--- src/rtl/vlsu_pkg.sv ---
// Shared types and constants for the vector load unit: FSM states,
// the global meta record, the per-beat transaction control record and
// the FIFO entry pushed on every AR handshake.
package vlsu_pkg;

    // An AXI burst may not cross a 4 KiB page and may not exceed 256 beats.
    localparam int unsigned PageBytes     = 4096;
    localparam int unsigned MaxBurstBeats = 256;

    // Address carried in txn records; wide enough for the widest AR address.
    localparam int unsigned TxnAddrWidth = 64;
    // Last-beat nibble count; holds busNibbles for buses up to 1024 bits.
    localparam int unsigned LbnWidth     = 9;

    localparam logic [1:0] BurstIncr = 2'b01;

    typedef enum logic {
        IDLE  = 1'b0,
        ISSUE = 1'b1
    } state_e;

    typedef struct packed {
        logic [63:0] vstart;
        logic [1:0]  sew;
    } meta_glb_t;

    typedef struct packed {
        logic [TxnAddrWidth-1:0] addr;
        logic                    is_head;
        logic [7:0]              rmn_beat;
        logic [LbnWidth-1:0]     lb_n;
        logic                    is_final_txn;
    } txn_ctrl_t;

    typedef struct packed {
        logic [TxnAddrWidth-1:0] addr;
        logic [7:0]              nr_beat;
        logic [LbnWidth-1:0]     lb_n;
        logic                    is_final_txn;
    } txn_entry_t;

endpackage

--- src/rtl/QueueFlow.sv ---
// Small synchronous FIFO with valid/ready on both sides. A push is
// refused while full, even if a pop happens in the same cycle.
module QueueFlow #(
    parameter type         T     = logic,
    parameter int unsigned DEPTH = 4
) (
    input  logic clk_i,
    input  logic rst_ni,
    input  logic push_valid_i,
    input  T     push_data_i,
    output logic push_ready_o,
    output logic pop_valid_o,
    output T     pop_data_o,
    input  logic pop_ready_i
);

    localparam int unsigned PtrWidth = (DEPTH > 1) ? $clog2(DEPTH) : 1;
    localparam int unsigned CntWidth = $clog2(DEPTH + 1);

    T                    mem_q [DEPTH];
    logic [PtrWidth-1:0] wr_ptr_q;
    logic [PtrWidth-1:0] rd_ptr_q;
    logic [CntWidth-1:0] cnt_q;
    logic                push_fire;
    logic                pop_fire;

    function automatic logic [PtrWidth-1:0] next_ptr(input logic [PtrWidth-1:0] p);
        return (p == PtrWidth'(DEPTH - 1)) ? '0 : p + PtrWidth'(1);
    endfunction

    assign push_ready_o = (cnt_q != CntWidth'(DEPTH));
    assign pop_valid_o  = (cnt_q != '0);
    assign pop_data_o   = mem_q[rd_ptr_q];
    assign push_fire    = push_valid_i && push_ready_o;
    assign pop_fire     = pop_valid_o && pop_ready_i;

    // Read/write pointers and occupancy count.
    // NOTE: state is updated with non-blocking assignments so every flop
    // samples the values from before the edge, independent of block order.
    always_ff @(posedge clk_i or negedge rst_ni) begin
        if (!rst_ni) begin
            wr_ptr_q <= '0;
            rd_ptr_q <= '0;
            cnt_q    <= '0;
        end else begin
            if (push_fire) wr_ptr_q <= next_ptr(wr_ptr_q);
            if (pop_fire)  rd_ptr_q <= next_ptr(rd_ptr_q);
            if (push_fire && !pop_fire)      cnt_q <= cnt_q + CntWidth'(1);
            else if (!push_fire && pop_fire) cnt_q <= cnt_q - CntWidth'(1);
        end
    end

    // Entry storage.
    // NOTE: the storage array has no reset; an entry is only ever read after
    // it was written, since occupancy (which is reset) gates pop_valid_o.
    always_ff @(posedge clk_i) begin
        if (push_fire) mem_q[wr_ptr_q] <= push_data_i;
    end

endmodule

--- src/rtl/seq_load_txn_gen.sv ---
// Unit-stride load transaction generator: splits one vector load request
// into AXI INCR bursts (page- and 256-beat-limited), emits one meta record
// per request, and replays each issued burst as per-beat txn records.
module seq_load_txn_gen
    import vlsu_pkg::*;
#(
    parameter int unsigned AxiDataWidth  = 128,
    parameter int unsigned AxiAddrWidth  = 64,
    parameter int unsigned NrOutstanding = 4
) (
    input  logic                    clk_i,
    input  logic                    rst_ni,
    input  logic                    req_valid_i,
    input  logic [AxiAddrWidth-1:0] req_addr_i,
    input  logic [63:0]             req_vstart_i,
    input  logic [63:0]             req_vl_i,
    input  logic [1:0]              req_sew_i,
    output logic                    req_ready_o,
    output logic                    ar_valid_o,
    output logic [AxiAddrWidth-1:0] ar_addr_o,
    output logic [7:0]              ar_len_o,
    output logic [2:0]              ar_size_o,
    output logic [1:0]              ar_burst_o,
    input  logic                    ar_ready_i,
    output logic                    meta_glb_valid_o,
    output meta_glb_t               meta_glb_o,
    input  logic                    meta_glb_ready_i,
    output logic                    txn_ctrl_valid_o,
    output txn_ctrl_t               txn_ctrl_o,
    input  logic                    txn_ctrl_ready_i,
    output logic                    busy_o
);

    localparam int unsigned BusBytes   = AxiDataWidth / 8;
    localparam int unsigned BusNibbles = AxiDataWidth / 4;
    localparam int unsigned SizeLog2   = $clog2(BusBytes);
    localparam int unsigned PageOffW   = $clog2(PageBytes);

    typedef logic [AxiAddrWidth-1:0] addr_t;

    state_e              state_q, state_d;
    addr_t               cur_q, end_q;
    meta_glb_t           meta_q;
    logic                meta_done_q, ar_done_q;
    logic [7:0]          beat_cnt_q;

    logic                req_nonempty, req_accept;
    addr_t               start_addr, end_addr;
    addr_t               cur_aligned, rem_bytes, next_cur, end_m1;
    logic [PageOffW-1:0] page_off;
    logic [31:0]         page_beats;
    logic [AxiAddrWidth:0] need_beats;
    logic [8:0]          beats;
    logic                ar_is_final, ar_fire, meta_fire;
    logic [LbnWidth-1:0] last_bytes, ar_lb_n;
    logic                fifo_push_ready;
    txn_entry_t          push_entry, head_entry;
    logic [7:0]          txn_rmn;
    logic                txn_fire, txn_pop;

    // Request window in bytes; both ends wrap modulo the address width.
    assign req_nonempty = (req_vstart_i < req_vl_i);
    assign start_addr   = req_addr_i + addr_t'(req_vstart_i << req_sew_i);
    assign end_addr     = req_addr_i + addr_t'(req_vl_i << req_sew_i);
    assign req_accept   = req_ready_o && req_valid_i && req_nonempty;

    // Burst sizing from the bus-aligned current address.
    assign cur_aligned = cur_q & ~addr_t'(BusBytes - 1);
    assign page_off    = cur_aligned[PageOffW-1:0];
    assign page_beats  = (PageBytes - 32'(page_off)) >> SizeLog2;
    assign rem_bytes   = end_q - cur_aligned;
    assign need_beats  = ({1'b0, rem_bytes} + (AxiAddrWidth + 1)'(BusBytes - 1)) >> SizeLog2;

    // Burst length is the tightest of the three limits.
    always_comb begin
        beats = 9'(MaxBurstBeats);
        if (page_beats < 32'(beats))                   beats = 9'(page_beats);
        if (need_beats < (AxiAddrWidth + 1)'(beats))   beats = 9'(need_beats);
    end

    assign next_cur    = cur_aligned + (addr_t'(beats) << SizeLog2);
    assign ar_is_final = (next_cur >= end_q);
    assign end_m1      = end_q - addr_t'(1);
    assign last_bytes  = LbnWidth'(end_m1 & addr_t'(BusBytes - 1)) + LbnWidth'(1);
    assign ar_lb_n     = ar_is_final ? (last_bytes << 1) : LbnWidth'(BusNibbles);

    // AR fields depend only on cur_q/end_q, so they hold while stalled.
    assign ar_addr_o  = cur_q;
    assign ar_len_o   = 8'(beats - 9'd1);
    assign ar_size_o  = 3'(SizeLog2);
    assign ar_burst_o = BurstIncr;
    assign ar_fire    = ar_valid_o && ar_ready_i;
    assign meta_fire  = meta_glb_valid_o && meta_glb_ready_i;
    assign meta_glb_o = meta_q;

    // FSM state register.
    always_ff @(posedge clk_i or negedge rst_ni) begin
        if (!rst_ni) state_q <= IDLE;
        else         state_q <= state_d;
    end

    // Next state and handshake outputs; ISSUE ends once both the final AR
    // and the meta record have gone out, whichever comes last.
    // NOTE: every output of this block gets a default first so no path
    // leaves it unassigned, which would otherwise infer a latch.
    always_comb begin
        state_d          = state_q;
        req_ready_o      = 1'b0;
        meta_glb_valid_o = 1'b0;
        ar_valid_o       = 1'b0;
        case (state_q)
            IDLE: begin
                req_ready_o = 1'b1;
                if (req_valid_i && req_nonempty) state_d = ISSUE;
            end
            ISSUE: begin
                meta_glb_valid_o = !meta_done_q;
                ar_valid_o       = !ar_done_q && fifo_push_ready;
                if ((ar_done_q || (ar_valid_o && ar_ready_i && ar_is_final)) &&
                    (meta_done_q || (meta_glb_valid_o && meta_glb_ready_i)))
                    state_d = IDLE;
            end
            default: state_d = IDLE;
        endcase
    end

    // Per-request registers: address walk, window end, meta and done flags.
    always_ff @(posedge clk_i or negedge rst_ni) begin
        if (!rst_ni) begin
            cur_q       <= '0;
            end_q       <= '0;
            meta_q      <= '0;
            meta_done_q <= 1'b0;
            ar_done_q   <= 1'b0;
        end else if (req_accept) begin
            cur_q       <= start_addr;
            end_q       <= end_addr;
            meta_q      <= '{vstart: req_vstart_i, sew: req_sew_i};
            meta_done_q <= 1'b0;
            ar_done_q   <= 1'b0;
        end else begin
            if (ar_fire) begin
                cur_q <= next_cur;
                if (ar_is_final) ar_done_q <= 1'b1;
            end
            if (meta_fire) meta_done_q <= 1'b1;
        end
    end

    assign push_entry = '{addr:         TxnAddrWidth'(cur_q),
                          nr_beat:      ar_len_o,
                          lb_n:         ar_lb_n,
                          is_final_txn: ar_is_final};

    QueueFlow #(
        .T     (txn_entry_t),
        .DEPTH (NrOutstanding)
    ) i_txn_fifo (
        .clk_i        (clk_i),
        .rst_ni       (rst_ni),
        .push_valid_i (ar_fire),
        .push_data_i  (push_entry),
        .push_ready_o (fifo_push_ready),
        .pop_valid_o  (txn_ctrl_valid_o),
        .pop_data_o   (head_entry),
        .pop_ready_i  (txn_pop)
    );

    // Per-beat view of the FIFO head; the entry leaves on its last beat.
    assign txn_rmn    = head_entry.nr_beat - beat_cnt_q;
    assign txn_ctrl_o = '{addr:         head_entry.addr,
                          is_head:      (beat_cnt_q == 8'd0),
                          rmn_beat:     txn_rmn,
                          lb_n:         head_entry.lb_n,
                          is_final_txn: head_entry.is_final_txn};
    assign txn_fire   = txn_ctrl_valid_o && txn_ctrl_ready_i;
    assign txn_pop    = txn_fire && (txn_rmn == 8'd0);
    assign busy_o     = (state_q != IDLE) || txn_ctrl_valid_o;

    // Beat counter within the head burst.
    always_ff @(posedge clk_i or negedge rst_ni) begin
        if (!rst_ni)       beat_cnt_q <= 8'd0;
        else if (txn_pop)  beat_cnt_q <= 8'd0;
        else if (txn_fire) beat_cnt_q <= beat_cnt_q + 8'd1;
    end

endmodule

--- config.mk ---
export PLATFORM = ihp-sg13g2
export DESIGN_NAME = seq_load_txn_gen
export DESIGN_NICKNAME = d
export VERILOG_FILES = /design/src/rtl/vlsu_pkg.sv /design/src/rtl/QueueFlow.sv /design/src/rtl/seq_load_txn_gen.sv
export SDC_FILE = /design/constraint.sdc
export NUM_CORES = 2
export LEC_CHECK = 0
export BUFFER_PORTS_ARGS = -buffer_cell sg13g2_buf_2
export CORE_MARGIN = 20
export CORE_UTILIZATION = 56
export CTS_CLUSTER_DIAMETER = 30
export CTS_CLUSTER_SIZE = 7
export DETAILED_ROUTE_END_ITERATION = 10
export PLACE_DENSITY = 0.8
export SLEW_MARGIN = 20
export SYNTH_ARGS = -nofsm -noshare
export SYNTH_HDL_FRONTEND = slang
export SYNTH_SLANG_ARGS = --single-unit
--- constraint.sdc ---
create_clock -name clk_i -period 5.9 [get_ports clk_i]
set_input_delay 1.18 -clock clk_i [delete_from_list [all_inputs] [get_ports clk_i]]
set_output_delay 1.18 -clock clk_i [all_outputs]
set_load 0.02 [all_outputs]
; ---- After elaboration in Yosys (flattened, before gate mapping)
; Memory sizes are Yosys's and may differ from the RTL's.
; Cells that the tools add are included.
[word_totals]
regBits = 212
mem_bits_rw = 316
inputBits = 200
n_memories = 1
[classes]
addsub = 15
order_cmp = 4
eq_ne = 3
shifts = 2
mux = 24
bitwise = 1
n_reduce_logical = 32
[memory_table]
columns = memory, depth, width, read_ports, rd_ports_with_merged_regs, wr, line
row1 = i_txn_fifo.mem_q, 4, 79, 1, 0, 1, QueueFlow.sv:20  ; T mem_q [DEPTH];
[op_table]
columns = operator, n
row1 = $add 64x64->64, 2
row2 = $mux 64, 2
row3 = $shl 64x2->64, 2
row4 = $add 64x4->65 const B, 1
row5 = $add 64x13->64, 1
row6 = $ge 64x64->1, 1
row7 = $lt 64x64->1, 1
row8 = $sub 64x64->64, 1
row9 = $lt 61x9->1, 1
row10 = $lt 28x9->1 const B, 1
row11 = $mux 9, 2
row12 = $logic_and 1x1->1, 16
row13 = $logic_not 8->1, 2
row14 = $mux 8, 2
row15 = $sub 13x12->14 const A, 1
row16 = $mux 1, 12
row17 = $reduce_bool 2->1, 5
row18 = $add 8x1->8 const B, 1
row19 = $sub 8x1->8 const B, 1
row20 = $sub 8x8->8, 1
row21 = $mux 3, 2
row22 = $mux 6, 1
row23 = $add 4x1->5 const B, 1
row24 = $add 2x1->2 const B, 2
row25 = other kinds (12), 19

; ---- Depth between registers and ports, before layout
[logic_depth]
ltp_word = 12
depth_mapped = 48
mapped_depth_nobuf = 33

; ---- Hierarchy
; Synthesis repeated with hierarchy kept, for this count alone.
[hier_totals]
hier_cells = 5172
hier_area_um2 = 80606.5
[modules_own_cells]
columns = module, instances, cells_each, area_per_inst_um2, seq_area_each_um2
row1 = seq_load_txn_gen, 1, 4329, 52880.7, 10042.7
row2 = QueueFlow, 1, 843, 27725.8, 16411.2

; ---- Worst setup path before layout
; OpenSTA, ideal clock, no wires.
[synth_path]
path_kind = in2reg
from = input port req_sew_i[0]
to = register end_q[63]
setup_ps = 132
arrival_ps = 5636
slack_ps = 132
stages = 42
path_buffers = 12
cell_sequence = buf_8 > buf_16 > buf_16 > buf_8 > buf_8 > buf_4 > buf_4 > buf_4 > mux2_1 > mux2_1 > buf_1 > o21ai_1 > nand3_1 > a21oi_1 > inv_1 > or4_1 > a221oi_1 > o21ai_1 > (+6 left out) > nor4_2 > a21oi_2 > a221oi_1 > or3_1 > buf_2 > o21ai_1 > and3_2 > a21oi_2 > nand2_1 > o21ai_1 > a21o_1 > o21ai_1 > or2_1 > buf_2 > a221oi_1 > nor3_1 > nor2b_1 > a22oi_1
[synth_via]
elab_chain_len = 2
[synth_rtl]
columns = item, line
row1 = "start, declared", seq_load_txn_gen.sv:17  ; input logic [1:0] req_sew_i,
row2 = $shl 64x2->64, seq_load_txn_gen.sv:64  ; assign end_addr = req_addr_i + addr_t'(req_vl_i << req_sew_i);
row3 = $add 64x64->64, seq_load_txn_gen.sv:64
row4 = "end signal, assigned", seq_load_txn_gen.sv:137  ; end_q <= end_addr;
row5 = "end, declared", seq_load_txn_gen.sv:42  ; addr_t cur_q, end_q;
; Every way passes these cells.
; A chain may end at the register's enable or synchronous reset.

; ---- Final worst setup path
[layout_path]
from = register cur_q[5], in the netlist ar_addr_o[5]
to = memory i_txn_fifo.mem_q[3][3] in the netlist's numbering
[layout_via]
elab_chain_len = 8
[layout_rtl]
columns = item, line
row1 = "start, declared", seq_load_txn_gen.sv:42
row2 = "start signal, assigned", seq_load_txn_gen.sv:136  ; cur_q <= start_addr;
row3 = "start signal, assigned", seq_load_txn_gen.sv:143  ; cur_q <= next_cur;
row4 = "parallel branches: the longest is 5 deep, another holds $add 64x4->65", --
row5 = $add 64x13->64 *, seq_load_txn_gen.sv:81  ; assign next_cur = cur_aligned + (addr_t'(beats) << SizeLog2);
row6 = $ge 64x64->1 *, seq_load_txn_gen.sv:82  ; assign ar_is_final = (next_cur >= end_q);
row7 = $mux 6 *, seq_load_txn_gen.sv:85  ; assign ar_lb_n = ar_is_final ? (last_bytes << 1) : LbnWidth'(BusNibbles);
row8 = "end, declared", QueueFlow.sv:20
; Mark *: on every way between the ends.

==> impl_summary.txt <==
----------------------------------------------------
[Clock tree]
  H-tree lvl count ... 5
  Maximum count of clock buffers along a single path ... 4
  Clock latency on the worst-skew pair ... 0.40 ns
  Total CTS buffers ... 182
  TritonCTS clock tree ... done
  Hold-fix buffers, CTS ... 0
  TritonCTS Sinks ... 524
  Clock edge transition at the registers on the reported setup and hold paths ... 0.02 ns
  Library cell used as clock root buffer ... buf_16

[Critical path]
  Worst path required time ... 6.16 ns
  CP peak stage delay ... 0.25 ns
  Worst-path cell with the longest stage delay ... a221oi_1
  Critical path capture point type ... flip-flop
  Most numerous cell on the critical path ... o21ai_1
  Data arrival at the endpoint of the critical path ... 6.30 ns
  Worst Setup Start Kind ... flip-flop
  CP Class ... flip-flop to flip-flop
  Critical-path maximum fanout ... 8

[Floorplanning]
  Area of the die ... 167000 sq um
  I/O Pins ... 431
  Number of tapcells ... 0
  Core region area ... 134000 sq um
  Effective utilization at floorplan ... 57.1%
  Core Rows ... 96
  Die height ... 409 microns
  Horiz. Die Dim ... 409 microns

[Route]
  Antenna violation net count after detailed routing ... 0
  Vias after detailed routing ... 40255
  Vias per cell ... 6.40
  DRC marker count from the first detailed-route iteration ... 2721
  Average wire per cell in the routed design ... 30.4 microns
  DRC errors left ... 0
  Drt total wl ... 191 mm
  First-pass iteration count of the detailed router ... 6

[Final layout]
  Number of non-filler instances in the completed layout ... 6287
  Synthesis-to-layout area growth ... 20.5%
  Most common library cell in the layout ignoring fill and taps ... o21ai_1
  Total area of multi-input combinational cells ... 43400 sq um
  Net count of the finished layout ... 6393
  Diodes inserted ... 0
  Filler cells ... 6156
  Commonest cells after routing, fill and taps aside ... o21ai_1 (655), buf_1 (638), nand2_1 (570), dfrbpq_1 (522), buf_2 (458)
  Share of post-route cells with drive strength above 1 ... 13.2%
  FF/Latch Area ... 25700 sq um

[Global route]
  Total routing resource utilization after global routing ... 14.4%
  Number of global-route vias before repair ... 39786
  First-pass GRT wire length ... 285 mm
  Sum of overflow across all layers after global routing ... 0
  Maximum number of pins on one net before global-route repair ... 17
  Initial antenna violation count ... 0

[Placement]
  Placed insts ... 5955
  Final HPWL from detailed placement ... 146 mm
  Global placement routability congestion ... 0.572
  Pre-CTS worst setup slack ... -0.419 ns
  Number of I/O port buffers ... 421

[Run status]
  Result of the run ... finished with violations
  Failing checks ... fanout limit, setup timing

[Timing]
  Pins over their fanout limit ... 1
  Count of final hold-check violations ... 0
  Transition at the pin with the smallest max-transition slack ... 0.969 ns
  Unrepaired setup endpoints after global routing ... yes
  Layout Skew ... 0.0184 ns
  Final count of pins violating max slew ... 0
  Total of endpoints with negative setup slack in the final report ... 25
  Slew HR ... 61.4%
  Final Cycle Share ... 102%
  Maximum clock frequency ... 165 MHz
  Shortest clock period the worst path allows after layout ... 6.05 ns
  Slack of the critical path ... -0.146 ns

[Synth]
  Netlist Area Pre-Place ... 76300 sq um
  Synthesized area per cell ... 14.5 sq um
  Sequential cell area fraction in the yosys report ... 33.6%
  Gate count of the mapped netlist ... 5281
  Commonest register cell after synthesis ... dfrbpq_1
  Number of synthesized register bits ... 524
  Number of distinct standard cells referenced by the synthesized netlist ... 43
  Yosys warning total ... 1

[Power]
  Proportion of power drawn by the clock network ... 27.9%
  Share of power burned in combinational logic ... 39.0%
  Portion of total power attributed to sequential cells ... 33.1%
  Sw Share ... 34.2%
  Power density normalized to cell area ... 263 nW/um^2
  Switching power summed over all nets ... 0.00826 W
  Worst ir drop on vdd ... 8210 uV
  PnR Total Power ... 0.0242 W
  Internal power ... 0.0159 W
  Standby leakage power ... 3340 nW

[Flow run]
  Max Cap Viol ... 0

[Min path]
  Path class of the lowest-slack min-delay path ... flip-flop to flip-flop

----------------------------------------------------
## layout make-up
class,instances,area share [%]
clock inverter,69,0.491
multi-input combinational,3811,47.2
tie,321,2.53
timing repair buffer,1140,10.7
sequential,524,27.9
inverter,213,1.30
clock buffer,209,9.88
## stage by stage
step	cell area (sq um)	hold WS, ns	setup TNS [ns]	utilization, %
final	92000	0.282	-2.11	68.8
after global routing	92000	0.294	-14.77	68.8
after CTS	91400	0.283	0	68.3
after detailed placement	81600	0.276	-10.64	61.0
after global placement	81600	0.270	-7.39	61.0
after floorplan	78600	0.262	0	-
## kinds of logic after synthesis
group,synth area share (%)
mux,14.0
buf+inv,9.65
flops,33.6
xor+xnor,7.99
compound gates,15.8
other cells,0.0190
simple gates,18.9
## layer usage
| layer | share of wire, % | track usage (%) | vias to the layer above | routed length [microns] |
|---|---|---|---|---|
| Metal3 | 46 | 24.3 | 1672 | 88600 |
| Metal2 | 47 | 33.5 | 18653 | 90600 |
| Metal4 | 6.1 | 0.583 | 27 | 11700 |
| Metal1 | - | - | 19903 | - |
| Metal5 | 0.091 | 0 | - | 174 |
## power groups by stage
stage	Clock, W	Sequential, W	Combinational (W)
after floorplan	0	0.00766	0.00661
after global placement	0	0.00788	0.00877
after detailed placement	0	0.00794	0.00898
after CTS	0.00673	0.00796	0.00923
after global routing	0.00692	0.00811	0.0103
final	0.00674	0.00799	0.00943
## Yosys cell counts (17+ instances only)
master      n  share of area, %
a21o_1    101               1.7
a21oi_1   340               4.0
a221oi_1   67               1.3
a22oi_1    51              0.72
and2_1     90               1.1
and3_1     24              0.40
buf_1     569               5.4
buf_2     108               1.3
buf_4      32              0.61
buf_8      17              0.53
dfrbpq_1  524                34
inv_1     211               1.5
mux2_1    345               8.2
mux4_1    117               5.8
nand2_1   573               5.4
nand2b_1  100               1.2
nand3_1   112               1.3
nand3b_1   18              0.30
nand4_1    46              0.66
nor2_1    374               3.6
nor2b_1    96               1.1
nor3_1     79              0.94
nor4_1     36              0.51
o21ai_1   655               7.8
or2_1      76              0.90
or3_1      22              0.37
xnor2_1   324               6.2
xor2_1     96               1.8
## sequential cells by signal (all words and copies together) (netlist names)
name,count
ar_addr_o,64
ar_done_q,1
beat_cnt_q,8
end_q,64
i_txn_fifo.cnt_q,3
i_txn_fifo.mem_q,312
i_txn_fifo.rd_ptr_q,2
i_txn_fifo.wr_ptr_q,2
meta_done_q,1
meta_glb_o,66
state_q,1
## path summary, 6_finish.rpt
path	startpoint	to	slack (ns)	cells past startpoint
min	i_txn_fifo.mem_q[3][66]	i_txn_fifo.mem_q[3][66]	0.28	2
min in group asynchronous	rst_ni	ar_addr_o[23]	1.29	2
min reg2reg	i_txn_fifo.mem_q[3][66]	i_txn_fifo.mem_q[3][66]	0.28	2
max in group asynchronous	rst_ni	meta_glb_o[11]	3.56	6
max reg2reg	ar_addr_o[5]	i_txn_fifo.mem_q[3][3]	-0.15	42
max	ar_addr_o[5]	i_txn_fifo.mem_q[3][3]	-0.15	42
## worst max-delay path: cells and delay by family (launching register included)
family	cells	cell delay (ns)
AOI/OAI and AO/OA	16	2.07
buffers and inverters	10	1.32
DFF	1	0.19
muxes	1	0.15
and+or+nand+nor	15	2.17
## timing repair
item | in CTS | in global routing
endpoints found under the setup margin | 34 | 41
setup buffers | 22 | 37
gates resized for setup | 17 | 56
pin swaps | 35 | 44
hold endpoints to repair | 0 | 0
Note: power is estimated with default switching activity, not from simulation.
